File: config.mk
export PLATFORM = ihp-sg13g2
export DESIGN_NAME = imm_ext_pipe
export DESIGN_NICKNAME = d
export VERILOG_FILES = /design/src/rtl/imm_ext_pipe.sv
export SDC_FILE = /design/constraint.sdc
export NUM_CORES = 1
export LEC_CHECK = 0
export BUFFER_PORTS_ARGS = -buffer_cell sg13g2_buf_2
export CAP_MARGIN = 20
export CORE_UTILIZATION = 50
export CTS_BUF_LIST = sg13g2_buf_4 sg13g2_buf_8 sg13g2_buf_16
export DETAILED_ROUTE_END_ITERATION = 8
export PLACE_DENSITY_LB_ADDON = 0.05
export SYNTH_ARGS = -nofsm -noshare
export SYNTH_HDL_FRONTEND = slang
export SYNTH_SLANG_ARGS = --single-unit
File: constraint.sdc
create_clock -name clk -period 1 [get_ports clk]
set_input_delay 0.05 -clock clk [delete_from_list [all_inputs] [get_ports clk]]
set_output_delay 0.05 -clock clk [all_outputs]
set_load 0.01 [all_outputs]
File: src/rtl/imm_ext_pipe.sv
// Immediate / load-data extension unit with a small output FIFO.
// The result is computed at accept time; only results, tags and flags are queued.
module imm_ext_pipe #(
  parameter int OUT_W = 32,
  parameter int IMM_W = 16,
  parameter int DEPTH = 2,
  parameter int TAG_W = 5
) (
  input  logic                           clk,
  input  logic                           rst_n,
  input  logic                           in_valid,
  output logic                           in_ready,
  input  logic [OUT_W-1:0]               in_data,
  input  logic [2:0]                     in_mode,
  input  logic [$clog2(OUT_W/8)-1:0]     in_ofs,
  input  logic [TAG_W-1:0]               in_tag,
  output logic                           out_valid,
  input  logic                           out_ready,
  output logic [OUT_W-1:0]               out_data,
  output logic [TAG_W-1:0]               out_tag,
  output logic                           out_illegal,
  output logic                           out_misalign,
  output logic [$clog2(DEPTH):0]         count
);

  localparam int NLANE = OUT_W / 8;
  localparam int OFS_W = $clog2(NLANE);
  localparam int PTR_W = $clog2(DEPTH);
  localparam int CNT_W = PTR_W + 1;

  localparam logic [2:0] MODE_SEXT = 3'd0;
  localparam logic [2:0] MODE_ZEXT = 3'd1;
  localparam logic [2:0] MODE_LUI  = 3'd2;
  localparam logic [2:0] MODE_LB   = 3'd3;
  localparam logic [2:0] MODE_LBU  = 3'd4;
  localparam logic [2:0] MODE_LH   = 3'd5;
  localparam logic [2:0] MODE_LHU  = 3'd6;
  localparam logic [2:0] MODE_ILL  = 3'd7;

  typedef struct packed {
    logic [OUT_W-1:0] data;
    logic [TAG_W-1:0] tag;
    logic             ill;
    logic             mis;
  } entry_t;

  entry_t             mem_q [DEPTH];
  entry_t             mem_d [DEPTH];
  logic [PTR_W-1:0]   wr_ptr_q, wr_ptr_d;
  logic [PTR_W-1:0]   rd_ptr_q, rd_ptr_d;
  logic [CNT_W-1:0]   count_q, count_d;

  logic [IMM_W-1:0]   imm_s;
  logic [7:0]         byte_s;
  logic [15:0]        half_s;
  entry_t             res_s;
  logic               push_s;
  logic               pop_s;

  assign imm_s = in_data[IMM_W-1:0];

  // Lane selection and per-mode extension of the incoming request.
  always_comb begin
    byte_s = 8'h00;
    half_s = 16'h0000;
    res_s  = '0;
    for (int k = 0; k < NLANE; k++) begin
      byte_s = (in_ofs == OFS_W'(k)) ? in_data[8*k +: 8] : byte_s;
    end
    // Halfword address ignores ofs[0]; misalignment is only flagged.
    for (int k = 0; k < NLANE / 2; k++) begin
      half_s = (in_ofs[OFS_W-1:1] == (OFS_W-1)'(k)) ? in_data[16*k +: 16] : half_s;
    end
    res_s.tag = in_tag;
    case (in_mode)
      MODE_SEXT: res_s.data = {{(OUT_W-IMM_W){imm_s[IMM_W-1]}}, imm_s};
      MODE_ZEXT: res_s.data = {{(OUT_W-IMM_W){1'b0}}, imm_s};
      MODE_LUI:  res_s.data = {imm_s, {(OUT_W-IMM_W){1'b0}}};
      MODE_LB:   res_s.data = {{(OUT_W-8){byte_s[7]}}, byte_s};
      MODE_LBU:  res_s.data = {{(OUT_W-8){1'b0}}, byte_s};
      MODE_LH: begin
        res_s.data = {{(OUT_W-16){half_s[15]}}, half_s};
        res_s.mis  = in_ofs[0];
      end
      MODE_LHU: begin
        res_s.data = {{(OUT_W-16){1'b0}}, half_s};
        res_s.mis  = in_ofs[0];
      end
      MODE_ILL:  res_s.ill = 1'b1;
      default:   res_s.ill = 1'b1;
    endcase
  end

  // Handshake, pointer and occupancy next-state; outputs come from registered state.
  always_comb begin
    in_ready  = (count_q < CNT_W'(DEPTH));
    out_valid = (count_q != CNT_W'(0));
    push_s    = in_valid && in_ready;
    pop_s     = out_valid && out_ready;
    wr_ptr_d  = push_s ? (wr_ptr_q + PTR_W'(1)) : wr_ptr_q;
    rd_ptr_d  = pop_s ? (rd_ptr_q + PTR_W'(1)) : rd_ptr_q;
    case ({push_s, pop_s})
      2'b10:   count_d = count_q + CNT_W'(1);
      2'b01:   count_d = count_q - CNT_W'(1);
      default: count_d = count_q;
    endcase
    mem_d = mem_q;
    if (push_s) begin
      mem_d[wr_ptr_q] = res_s;
    end else begin
      mem_d[wr_ptr_q] = mem_q[wr_ptr_q];
    end
    count = count_q;
  end

  // Head entry drives the result beat; everything reads zero when empty.
  always_comb begin
    if (count_q != CNT_W'(0)) begin
      out_data     = mem_q[rd_ptr_q].data;
      out_tag      = mem_q[rd_ptr_q].tag;
      out_illegal  = mem_q[rd_ptr_q].ill;
      out_misalign = mem_q[rd_ptr_q].mis;
    end else begin
      out_data     = '0;
      out_tag      = '0;
      out_illegal  = 1'b0;
      out_misalign = 1'b0;
    end
  end

  // State registers; reset discards every queued beat.
  always_ff @(posedge clk or negedge rst_n) begin
    if (!rst_n) begin
      wr_ptr_q <= '0;
      rd_ptr_q <= '0;
      count_q  <= '0;
      for (int i = 0; i < DEPTH; i++) begin
        mem_q[i] <= '0;
      end
    end else begin
      wr_ptr_q <= wr_ptr_d;
      rd_ptr_q <= rd_ptr_d;
      count_q  <= count_d;
      mem_q    <= mem_d;
    end
  end

endmodule

Word level (Yosys, flattened, before mapping)
Index checks and enable logic that the tools add are counted.
{"block": "word_totals", "ff_bits": 82, "input_bits": 46, "output_inout_bits": 43, "elab_cells": 65}
{"block": "op_classes", "n_reduce_logical": 8, "muxes": 24, "n_bitwise": 2, "eq_ne": 12, "magnitude_cmp": 4, "n_addsub": 4}
{"cell": "$mux 39", "n": 7}
{"cell": "$pmux 32 s7", "n": 1}
{"cell": "$bwmux 78", "n": 2}
{"cell": "$mux 78", "n": 1}
{"cell": "$demux 39 s1", "n": 1}
{"cell": "$mux 32", "n": 1}
{"cell": "$mux 8", "n": 4}
{"cell": "$mux 16", "n": 1}
{"cell": "$eq 3x3->1 const B", "n": 4}
{"cell": "$eq 2x2->1 const B", "n": 3}
{"cell": "$eq 3x2->1 const B", "n": 2}
{"cell": "$mux 5", "n": 1}
{"cell": "$eq 2x1->1 const B", "n": 2}
{"cell": "$ge 2x2->1 const B", "n": 2}
{"cell": "$mux 1", "n": 4}
{"cell": "$not 1->2", "n": 2}
{"cell": "$pmux 2 s2", "n": 1}
{"cell": "$reduce_bool 2->1", "n": 2}
{"cell": "$eq 3x1->1 const B", "n": 1}
{"cell": "$logic_and 1x1->1", "n": 3}
{"cell": "$logic_not 3->1", "n": 1}
{"cell": "$add 1x1->1 const B", "n": 2}
{"cell": "$add 2x1->2 const B", "n": 1}
{"cell": "$logic_not 2->1", "n": 1}
{"cell": "4 further kinds", "n": 4}

Logic depth before layout (Yosys ltp)
Gate-level depths: netlist (run 1).
{"block": "logic_depth", "depth_word": 8, "ltp_mapped": 8, "ltp_nobuf": 5}

Worst setup path before layout (run 1)
No wires, ideal clock.
{"block": "synth_path", "path_kind": "reg-to-reg", "start": "register count_q[1] (netlist: count[1])", "end": "register mem_q[77] in the netlist's numbering", "setup_slack_ns": 0.040, "required_time_ns": 0.872, "setup_ns": 0.128, "arrival_ns": 0.833, "stages_incl_launch_ff": 8, "n_path_buf": 3, "synth_period_minus_slack_ns": 0.960, "path_cell_list": "dfrbpq_1 -> buf_2 -> nor2b_2 -> nand2_1 -> buf_1 -> buf_2 -> nand2b_1 -> o21ai_1"}
{"block": "synth_via", "elab_chain_len": 3}
{"item": "start, declared", "line": "51", "source": "logic [CNT_W-1:0] count_q, count_d;"}
{"item": "start signal, assigned", "line": "143", "source": "count_q <= count_d;"}
{"item": "$lt 2x2->1", "line": "96", "source": "in_ready = (count_q < CNT_W'(DEPTH));"}
{"item": "$logic_and 1x1->1", "line": "98", "source": "push_s = in_valid && in_ready;"}
{"item": "$mux 78", "line": "108", "source": "if (push_s) begin"}
{"item": "end signal, assigned", "line": "144", "source": "mem_q <= mem_d;"}
{"item": "end, declared", "line": "47", "source": "entry_t mem_q [DEPTH];"}
Every way passes these cells.
A chain may end at the register's enable or synchronous reset.

Worst setup path after layout (run 1)
{"block": "layout_path", "start": "register rd_ptr_q", "end": "output port out_data[9]"}
{"block": "layout_via", "elab_chain_len": 5}
{"item": "start, declared", "line": "50", "source": "logic [PTR_W-1:0] rd_ptr_q, rd_ptr_d;"}
{"item": "start signal, assigned", "line": "142", "source": "rd_ptr_q <= rd_ptr_d;"}
{"item": "$not 1->2 (not written as such)", "line": "119", "source": "out_data = mem_q[rd_ptr_q].data;"}
{"item": "$mux 39 (3 in a row)"}
{"item": "$mux 32", "line": "118", "source": "if (count_q != CNT_W'(0)) begin"}
{"item": "end, declared", "line": "19", "source": "output logic [OUT_W-1:0] out_data,"}
Every way passes these cells. The select of a mux whose other input is x is not followed.

==> flow_summary_export.csv, run 1 <==
group,metric,value,unit
outcome,status,"complete, but fails checks",
outcome,violations,"fanout limit, setup timing",
global_routing,grt_max_degree,17,
worst_setup_path,arrival,1.17,ns
sta,slew_viol_final,0,
global_routing,globalRoute.totalOverflow,0,
clocking,cts_root_buf,"buf_4",
sta,relSlewSlack,0.862,
synth,syn_inst,552,
sta,final-setup-viol-count,42,
layout,layout_common_cells,"buf_2, nand2_1, dfrbpq_1, inv_1, buf_1",
synth,ys_seq_area_frac,0.474,
layout,drive_above_1_share,0.285,
job,maxCapViolCount,0,
layout,n_fill_cell,781,
detailed_routing,antenna_left,0,
detailed_routing,drtIter0Drc,273,
worst_setup_path,crit_fanout,8,
global_routing,grt_pass1_vias,4834,
power_and_ir_drop,swShare,0.272,
detailed_routing,drt_pass1_iterations,4,
power_and_ir_drop,ir_worst_vdd,18.8,mV
worst_setup_path,worstReg2RegStart,"count[1]$_DFFE_PN0P_",
clocking,cts_tree,"built",
detailed_routing,detail_route.vias_per_cell,5.99,
die,die_w,165,µm
die,die_area,27300,µm²
place,dp_cells,707,
worst_setup_path,cp-start-kind,"flop",
clocking,insertion_delay,0.47,ns
clocking,cts_buffers,17,
place,port_buffers,88,
clocking,clock-sinks,82,
global_routing,gr-usage-all-layers,0.101,
power_and_ir_drop,clkPwrFrac,0.207,
die,start_util,0.508,
power_and_ir_drop,leakage,399,nW
place,gp_congestion,0.509,
layout,num_antenna_cells,0,
worst_setup_path,critPathKind,"reg -> out",
hold_path,min-delay-start,"in_ofs[0]",
clocking,clk_pin_slew_worst_paths,0.04,ns
power_and_ir_drop,power_density,1450,nW/µm²
synth,synth_area_per_cell,15.3,µm²
detailed_routing,wl,20200,µm
sta,timing.final.ws_setup,-0.217,ns
layout,area_growth_syn_to_layout,41.2,%
power_and_ir_drop,power_frac_seq,0.412,
power_and_ir_drop,p_int,12.6,mW
sta,worst_pin_slew,0.347,ns
layout,instances_no_fill,783,
detailed_routing,dr_total_vias,4687,
detailed_routing,drc,0,
sta,fin_skew,0.0141,ns
sta,finalSetupTns,-7.79,ns
worst_setup_path,worstSetupStartpoint,"rd_ptr_q$_DFFE_PN0P_",
power_and_ir_drop,power.share.combinational,0.381,
sta,fin_crit_sh,1.22,
sta,drv_fanout,1,
worst_setup_path,worstPathRequired,0.95,ns
detailed_routing,post_drt_wl_per_cell,25.8,µm
clocking,h-tree-depth,4,
synth,ys_types,30,
global_routing,grt_pass1_wl,31200,µm
worst_setup_path,cp-end-kind,"primary output",
hold_path,hold_path_class,"in -> reg",
die,tapcell.inserted,0,
sta,fmax,0.822,GHz
power_and_ir_drop,p_sw,4.73,mW
synth,syn_nets,598,
die,num_rows,34,
layout,final_common_cell,"buf_2",
die,fp.dieH,165,µm
synth,synth_seq_cells,82,
global_routing,antenna_found_initial,0,
die,core,16700,µm²
synth,yosysWarnings,1,
synth,syn_area,8470,µm²
sta,final-hold-violation-count,0,
layout,nNetsFinal,817,
die,ios,89,
sta,fin_hold_ws,0.00565,ns
clocking,cts.path.max_buffers,2,
sta,rsz0062_at_grt,"yes",
sta,fin_crit,1.22,ns
place,dp_hpwl,15300,µm
cells in the mapped netlist:
| cell type | instances | area (µm²) |
|---|---|---|
| nand2_1 | 87 | 631 |
| dfrbpq_1 | 82 | 4020 |
| inv_1 | 57 | 310 |
| a22oi_1 | 53 | 575 |
| a21oi_1 | 50 | 454 |
| nand2b_1 | 42 | 381 |
| buf_1 | 29 | 210 |
| o21ai_1 | 26 | 236 |
| mux2_1 | 20 | 363 |
| and2_1 | 19 | 172 |
| a221oi_1 | 15 | 218 |
| nor2b_1 | 15 | 136 |
| a21o_1 | 8 | 102 |
| buf_2 | 7 | 63.5 |
| nor4_2 | 7 | 152 |
| nand3_1 | 5 | 45.4 |
| nor2_1 | 5 | 36.3 |
| nor2_2 | 4 | 43.5 |
| buf_4 | 3 | 43.5 |
| buf_8 | 3 | 70.8 |
| nor3_1 | 3 | 27.2 |
| inv_2 | 2 | 14.5 |
| nor2b_2 | 2 | 25.4 |
| xnor2_1 | 2 | 29.0 |
| a21oi_2 | 1 | 14.5 |
| buf_16 | 1 | 45.4 |
| mux2_2 | 1 | 20.0 |
| nand2_2 | 1 | 10.9 |
| nand4_1 | 1 | 10.9 |
| or2_1 | 1 | 9.07 |
critical path, cell delays in order (launching register included):
cell      delay (ns)
dfrbpq_2        0.22
buf_8           0.10
buf_2           0.10
nand2b_1        0.11
a21oi_2         0.08
buf_2           0.09
path summary, 6_finish.rpt:
path / endpoint / slack [ns] / cells after the start
worst max-delay path: out_data[9] / -0.22 / 5
worst min-delay path: mem_q[0]$_DFFE_PN0P_ / 0.006 / 5
worst max register to register: mem_q[77]$_DFFE_PN0P_ / 0 / 7
worst min register to register: mem_q[59]$_DFFE_PN0P_ / 0.28 / 2
max in group asynchronous: mem_q[42]$_DFFE_PN0P_ / 0.39 / 4
min in group asynchronous: mem_q[56]$_DFFE_PN0P_ / 0.26 / 3
metal layers:
metal,vias up,wire length (µm),GRT usage
Metal2,2211,10700,0.251
Metal1,2385,-,-
Metal4,0,496,0
Metal3,91,9020,0.163
Metal5,-,0,0
per-stage QoR:
stage | utilization | instance area (µm²) | setup WS [ns] | total power, mW
final | 0.718 | 12000 | -0.217 | 17.4
after global routing | 0.718 | 12000 | -0.319 | 18.3
after CTS | 0.692 | 11500 | -0.241 | 16.9
after detailed placement | 0.594 | 9900 | -0.0823 | 12.3
after global placement | 0.594 | 9900 | -0.0654 | 12.1
after floorplan | - | 8470 | 0.0398 | 9.97
power by group through the flow:
stage                     clock network [mW]  registers, mW  logic, mW
after floorplan                            0           6.97       3.00
after global placement                     0           7.12       5.03
after detailed placement                   0           7.15       5.14
after CTS                               3.64           7.14       6.09
after global routing                    3.78           7.27       7.22
final                                   3.60           7.15       6.62
sequential cells by signal, indices dropped and copies added, names as in the netlist:
signal / count
rd_ptr_q: 1
mem_q: 78
wr_ptr_q: 1
count: 2
timing repair:
item	CTS	global route
pin swaps	6	17
endpoints found under the hold margin	79	1
gates resized for setup	58	44
hold buffers	23	1
setup endpoints to repair	41	116
setup buffers	8	15
kinds of logic after synthesis:
group,after synthesis,share of synthesized area
compound gates,153,0.189
xor+xnor,2,0.00343
buf+inv,102,0.0896
flops,82,0.474
mux,21,0.0452
simple gates,192,0.199
cell type report:
class                   instances  area [µm²]  area share
clock buffers                  17         740      0.0619
clock inverters                14        76.2     0.00637
inverters                      59         328      0.0275
multi-input cells             368        3860       0.323
flip-flops and latches         82        4020       0.336
repair buffers                243        2930       0.245
(Power assumes the default switching activity.)
==> run 2, diff against run 1 <==
--- a/config.mk
+++ b/config.mk
@@ -11,6 +11,7 @@
 export CTS_BUF_LIST = sg13g2_buf_4 sg13g2_buf_8 sg13g2_buf_16
 export DETAILED_ROUTE_END_ITERATION = 8
 export PLACE_DENSITY_LB_ADDON = 0.05
+export SKIP_CTS_REPAIR_TIMING = 1
 export SYNTH_ARGS = -nofsm -noshare
 export SYNTH_HDL_FRONTEND = slang
 export SYNTH_SLANG_ARGS = --single-unit
==> run 2 against run 1 <==
  * The run still ends with fanout limit, setup timing unresolved
  * Sequential power about the same
  * First-iteration DRC count increased by 12%
  * Via count decreased by 2.0%
  * Register-to-register slack got worse by 0.04 ns
  * Critical path type unchanged
==> flow_summary_export.csv, run 2 (synthesis results as in run 1) <==
group,metric,value,unit
layout,area_growth_syn_to_layout,41.5,%
sta,timing.final.ws_setup,-0.222,ns
detailed_routing,drt-metal2-wl,10700,µm
sta,fmax,0.818,GHz
place,dp_hpwl,15300,µm
worst_setup_path,max_stage_delay,0.20,ns
worst_setup_path,crit_chain,"buf_8 > nor2_2 > buf_8 > buf_16 > buf_16 > a21oi_2 > buf_2",
layout,final_common_cell,"buf_2",
power_and_ir_drop,power,17.3,mW
detailed_routing,drc,0,
clocking,cts.path.max_buffers,2,
detailed_routing,wl_metal4,651,µm
sta,slew_viol_final,0,
detailed_routing,drt_pass1_iterations,4,
outcome,status,"complete, but fails checks",
worst_setup_path,r2r_cells,7,
sta,final-hold-violation-count,0,
layout,nNetsFinal,815,
sta,finalSetupTns,-8.39,ns
worst_setup_path,reg2reg_setup_slack,-0.04,ns
place,gp_congestion,0.509,
worst_setup_path,crit_fanout,8,
layout,drive_above_1_share,0.278,
die,tapcell.inserted,0,
place,dp_cells,707,
die,fp.dieH,165,µm
worst_setup_path,cp_top_family,"buffers and inverters",
worst_setup_path,cp_slowest_cell,"dfrbpq_2",
clocking,clock-sinks,82,
die,start_util,0.508,
detailed_routing,detail_route.vias_per_cell,5.88,
sta,worst_pin_slew,0.350,ns
detailed_routing,drtIter0Drc,307,
sta,drv_fanout,1,
global_routing,grt_pass1_vias,4671,
power_and_ir_drop,power_density,1440,nW/µm²
layout,regMostFlops,"mem_q",
sta,fin_crit,1.22,ns
layout,largest_reg_flops,78,
sta,fin_hold_ws,0.0155,ns
worst_setup_path,critPathBufInv,5,
global_routing,grt_max_degree,17,
hold_path,holdPathStages,5,
sta,fin_crit_sh,1.22,
layout,layout_common_cells,"buf_2, nand2_1, dfrbpq_1, buf_1, inv_1",
global_routing,grt_pass1_wl,30000,µm
power_and_ir_drop,leakage,396,nW
layout,final_core_util,0.720,
clocking,insertion_delay,0.46,ns
sta,fin_skew,0.0165,ns
global_routing,globalRoute.totalOverflow,0,
sta,relSlewSlack,0.860,
sta,rsz0062_at_grt,"yes",
die,die_area,27300,µm²
worst_setup_path,critPathKind,"reg -> out",
clocking,cts_root_buf,"buf_4",
worst_setup_path,worstPathRequired,0.95,ns
job,maxCapViolCount,0,
sta,final-setup-viol-count,60,
die,die_w,165,µm
worst_setup_path,worstReg2RegStart,"count[1]$_DFFE_PN0P_",
die,core,16700,µm²
worst_setup_path,rr_endpoint,"mem_q[3]$_DFFE_PN0P_",
detailed_routing,dr_total_vias,4593,
die,ios,89,
layout,instances_no_fill,781,
clocking,cts_buffers,17,
worst_setup_path,cp-end-kind,"primary output",
outcome,violations,"fanout limit, setup timing",
worst_setup_path,cp-start-kind,"flop",
hold_path,holdPathEnd,"mem_q[0]$_DFFE_PN0P_",
detailed_routing,wl,20400,µm
detailed_routing,post_drt_wl_per_cell,26.1,µm
detailed_routing,antenna_left,0,
clocking,clk_pin_slew_worst_paths,0.04,ns
die,num_rows,34,
clocking,h-tree-depth,4,
layout,num_antenna_cells,0,
power_and_ir_drop,ir_worst_vdd,20.1,mV
global_routing,gr-usage-all-layers,0.0976,
hold_path,hold_path_class,"in -> reg",
clocking,cts_tree,"built",
worst_setup_path,arrival,1.17,ns
hold_path,min-delay-start,"in_ofs[0]",
place,port_buffers,88,
global_routing,antenna_found_initial,0,
detailed_routing,route.metal3.wl,8980,µm
## run 2: worst max path at each step
stage                              start               endpoint  cells past startpoint  slack [ns]
detailed placement             in_ofs[0]  mem_q[47]$_DFFE_PN0P_                      6       -0.08
global route        count[1]$_DFFE_PN0P_            out_data[1]                      7       -0.33
global placement               in_ofs[1]  mem_q[32]$_DFFE_PN0P_                      8       -0.07
finish              count[1]$_DFFE_PN0P_            out_data[1]                      7       -0.22
floorplan           count[1]$_DFFE_PN0P_  mem_q[77]$_DFFE_PN0P_                      7        0.04
CTS                 count[1]$_DFFE_PN0P_            out_data[1]                      7       -0.39
## run 2: layout make-up
cell class | count | area, µm²
Fill cell | 781 | 4670
Sequential cell | 82 | 4020
Multi-Input combinational cell | 368 | 3860
Timing Repair Buffer | 241 | 2960
Clock buffer | 17 | 740
Inverter | 59 | 327
Clock inverter | 14 | 76.2
## run 2: worst min-delay path: cells and delay by family
family / cells / cell delay (ns)
buffers and inverters: 3 / 0.23
and+or+nand+nor: 1 / 0.11
AOI/OAI and AO/OA: 1 / 0.06
## run 2: metrics by stage
step	setup slack, ns	area [µm²]
2_1_floorplan	0.0398	8470
3_3_place_gp	-0.0654	9900
3_5_place_dp	-0.0823	9900
4_1_cts	-0.394	10700
5_1_grt	-0.334	12000
6_report	-0.222	12000
## run 2: routing by layer
layer	share of wire	GRT usage
Metal5	0	0
Metal3	0.44	0.158
Metal4	0.032	0
Metal2	0.53	0.241
## run 2: where the power goes
part	switching (mW)	internal (mW)
clock network	1.11	2.48
registers	0.575	6.59
logic	3.04	3.52
==> run 3, diff against run 2 <==
==> constraint.sdc (replaced) <==
create_clock -name clk -period 1 [get_ports clk]
set_input_delay 0 -clock clk [delete_from_list [all_inputs] [get_ports clk]]
set_output_delay 0 -clock clk [all_outputs]
set_load 0.01 [all_outputs]
==> run 3 against run 2 <==
  * The flow finishes with violations (hold timing, fanout limit, setup timing)
  * Worst setup slack worse by 0.028 ns
  * Clock-buffer cell count unchanged
  * Via count up 0.15%
  * Critical path depth unchanged
  * First-iteration DRC count down 32%
  * Combinational power down 6.7%
  * Critical endpoint is now out_tag[4]
  * Largest power group unchanged
==> flow_summary_export.csv, run 3 (synthesis results as in run 1) <==
group,metric,value,unit
die,core,16700,µm²
die,tapcell.inserted,0,
worst_setup_path,crit_fanout,7,
global_routing,grt_max_degree,17,
detailed_routing,antenna_left,0,
place,port_buffers,88,
layout,final_core_util,0.696,
worst_setup_path,crit_path_end,"out_tag[4]",
detailed_routing,detail_route.vias_per_cell,6.01,
power_and_ir_drop,ir_worst_vdd,16.9,mV
die,die_w,165,µm
place,dp_cells,693,
die,fp.dieH,165,µm
power_and_ir_drop,leakage,419,nW
layout,drive_above_1_share,0.265,
detailed_routing,wl,19900,µm
clocking,cts_buffers,17,
worst_setup_path,worstPathRequired,1.00,ns
sta,slew_viol_final,0,
worst_setup_path,critPathKind,"reg -> out",
clocking,clock-sinks,82,
layout,nNetsFinal,799,
global_routing,grt_pass1_wl,29800,µm
layout,multiInputGateArea,3820,µm²
job,maxCapViolCount,0,
sta,fmax,0.800,GHz
worst_setup_path,arrival,1.25,ns
worst_setup_path,r2r_cells,4,
sta,final-hold-violation-count,9,
die,num_rows,34,
sta,worst_pin_slew,0.329,ns
clocking,cts.path.max_buffers,2,
outcome,status,"complete, but fails checks",
worst_setup_path,max_stage_delay,0.20,ns
global_routing,antenna_found_initial,0,
clocking,insertion_delay,0.46,ns
power_and_ir_drop,power,16.9,mW
layout,instances_no_fill,765,
worst_setup_path,reg2reg_setup_slack,0.05,ns
detailed_routing,drtIter0Drc,208,
layout,n_fill_cell,779,
clocking,cts_root_buf,"buf_4",
global_routing,gr-usage-all-layers,0.0972,
clocking,cts_tree,"built",
layout,largest_reg_flops,78,
worst_setup_path,cp-end-kind,"primary output",
global_routing,globalRoute.totalOverflow,0,
layout,area_growth_syn_to_layout,36.8,%
layout,layout_common_cells,"buf_2, nand2_1, dfrbpq_1, inv_1, buf_1",
hold_path,hold_path_class,"in -> reg",
detailed_routing,drt_pass1_iterations,4,
global_routing,grt_pass1_vias,4558,
place,gp_congestion,0.512,
worst_setup_path,worstSetupStartpoint,"count[1]$_DFFE_PN0P_",
sta,timing.final.ws_setup,-0.250,ns
worst_setup_path,rr_endpoint,"mem_q[10]$_DFFE_PN0P_",
die,ios,89,
sta,final-setup-viol-count,40,
place,dp_hpwl,15000,µm
sta,fin_crit_sh,1.25,
layout,final_common_cell,"buf_2",
detailed_routing,drc,0,
layout,regArea,4020,µm²
worst_setup_path,cp_slowest_cell,"dfrbpq_2",
die,die_area,27300,µm²
power_and_ir_drop,power_density,1460,nW/µm²
sta,drv_fanout,1,
sta,fin_skew,0.00343,ns
sta,rsz0062_at_grt,"yes",
clocking,clk_pin_slew_worst_paths,0.04,ns
detailed_routing,dr_total_vias,4600,
layout,num_antenna_cells,0,
detailed_routing,post_drt_wl_per_cell,26.0,µm
clocking,h-tree-depth,4,
sta,relSlewSlack,0.869,
sta,fin_crit,1.25,ns
worst_setup_path,crit_chain,"buf_8 > nor2_2 > buf_8 > buf_1 > buf_1 > a21oi_1 > buf_2",
sta,fin_hold_ws,-0.0244,ns
die,start_util,0.508,
layout,regMostFlops,"mem_q",
outcome,violations,"hold timing, fanout limit, setup timing",
worst_setup_path,cp-start-kind,"flop",
worst_setup_path,worstReg2RegStart,"count[1]$_DFFE_PN0P_",
-- run 3: changes by cell type in the layout (fill, tap and decap cells not counted), sizes merged --
cell,before,now
buf,234,213
dlygate4sd3,24,29
-- run 3: worst max-delay path: cells and delay by family, from the launching register on --
kind            cells  cell delay [ns]
simple gates        1             0.12
flops               1             0.20
compound gates      1             0.03
buf+inv             5             0.45
-- run 3: per-stage QoR --
| stage | setup WS, ns | hold slack [ns] | cell area (µm²) | setup TNS (ns) |
|---|---|---|---|---|
| 3_5_place_dp | -0.0144 | 0.185 | 9830 | -0.0332 |
| 4_1_cts | -0.445 | -0.288 | 10600 | -13.98 |
| 6_report | -0.250 | -0.0244 | 11600 | -7.88 |
| 2_1_floorplan | 0.0398 | 0.0738 | 8470 | 0 |
| 3_3_place_gp | 0.00737 | 0.175 | 9830 | 0 |
| 5_1_grt | -0.321 | 0.000897 | 11600 | -10.95 |
-- run 3: worst min path at each step --
| stage | slack [ns] | to | startpoint | depth (start not counted) |
|---|---|---|---|---|
| 2_1_floorplan | 0.07 | count[1]$_DFFE_PN0P_ | out_ready | 1 |
| 3_3_place_gp | 0.17 | count[1]$_DFFE_PN0P_ | out_ready | 2 |
| 3_5_place_dp | 0.19 | count[1]$_DFFE_PN0P_ | out_ready | 2 |
| 4_1_cts | -0.29 | count[1]$_DFFE_PN0P_ | out_ready | 2 |
| 5_1_grt | 0.0009 | mem_q[16]$_DFFE_PN0P_ | in_data[25] | 5 |
| 6_report | -0.02 | mem_q[9]$_DFFE_PN0P_ | in_data[18] | 6 |
-- run 3: power by group --
group | switching, mW | total [mW] | internal (mW)
clock network | 1.12 | 3.61 | 2.48
registers | 0.557 | 7.14 | 6.58
logic | 2.93 | 6.13 | 3.21
-- run 3: routing by layer --
metal	routed length, µm	up-vias	track usage
Metal5	0	-	0
Metal4	700	0	0.00102
Metal1	-	2354	-
Metal3	8870	112	0.157
Metal2	10300	2134	0.239
-- run 3: cell type report --
| cell class | instances | area share |
|---|---|---|
| Timing Repair Buffer | 225 | 0.225 |
| Multi-Input combinational cell | 368 | 0.330 |
| Clock inverter | 14 | 0.00657 |
| Sequential cell | 82 | 0.347 |
| Clock buffer | 17 | 0.0639 |
| Inverter | 59 | 0.0285 |
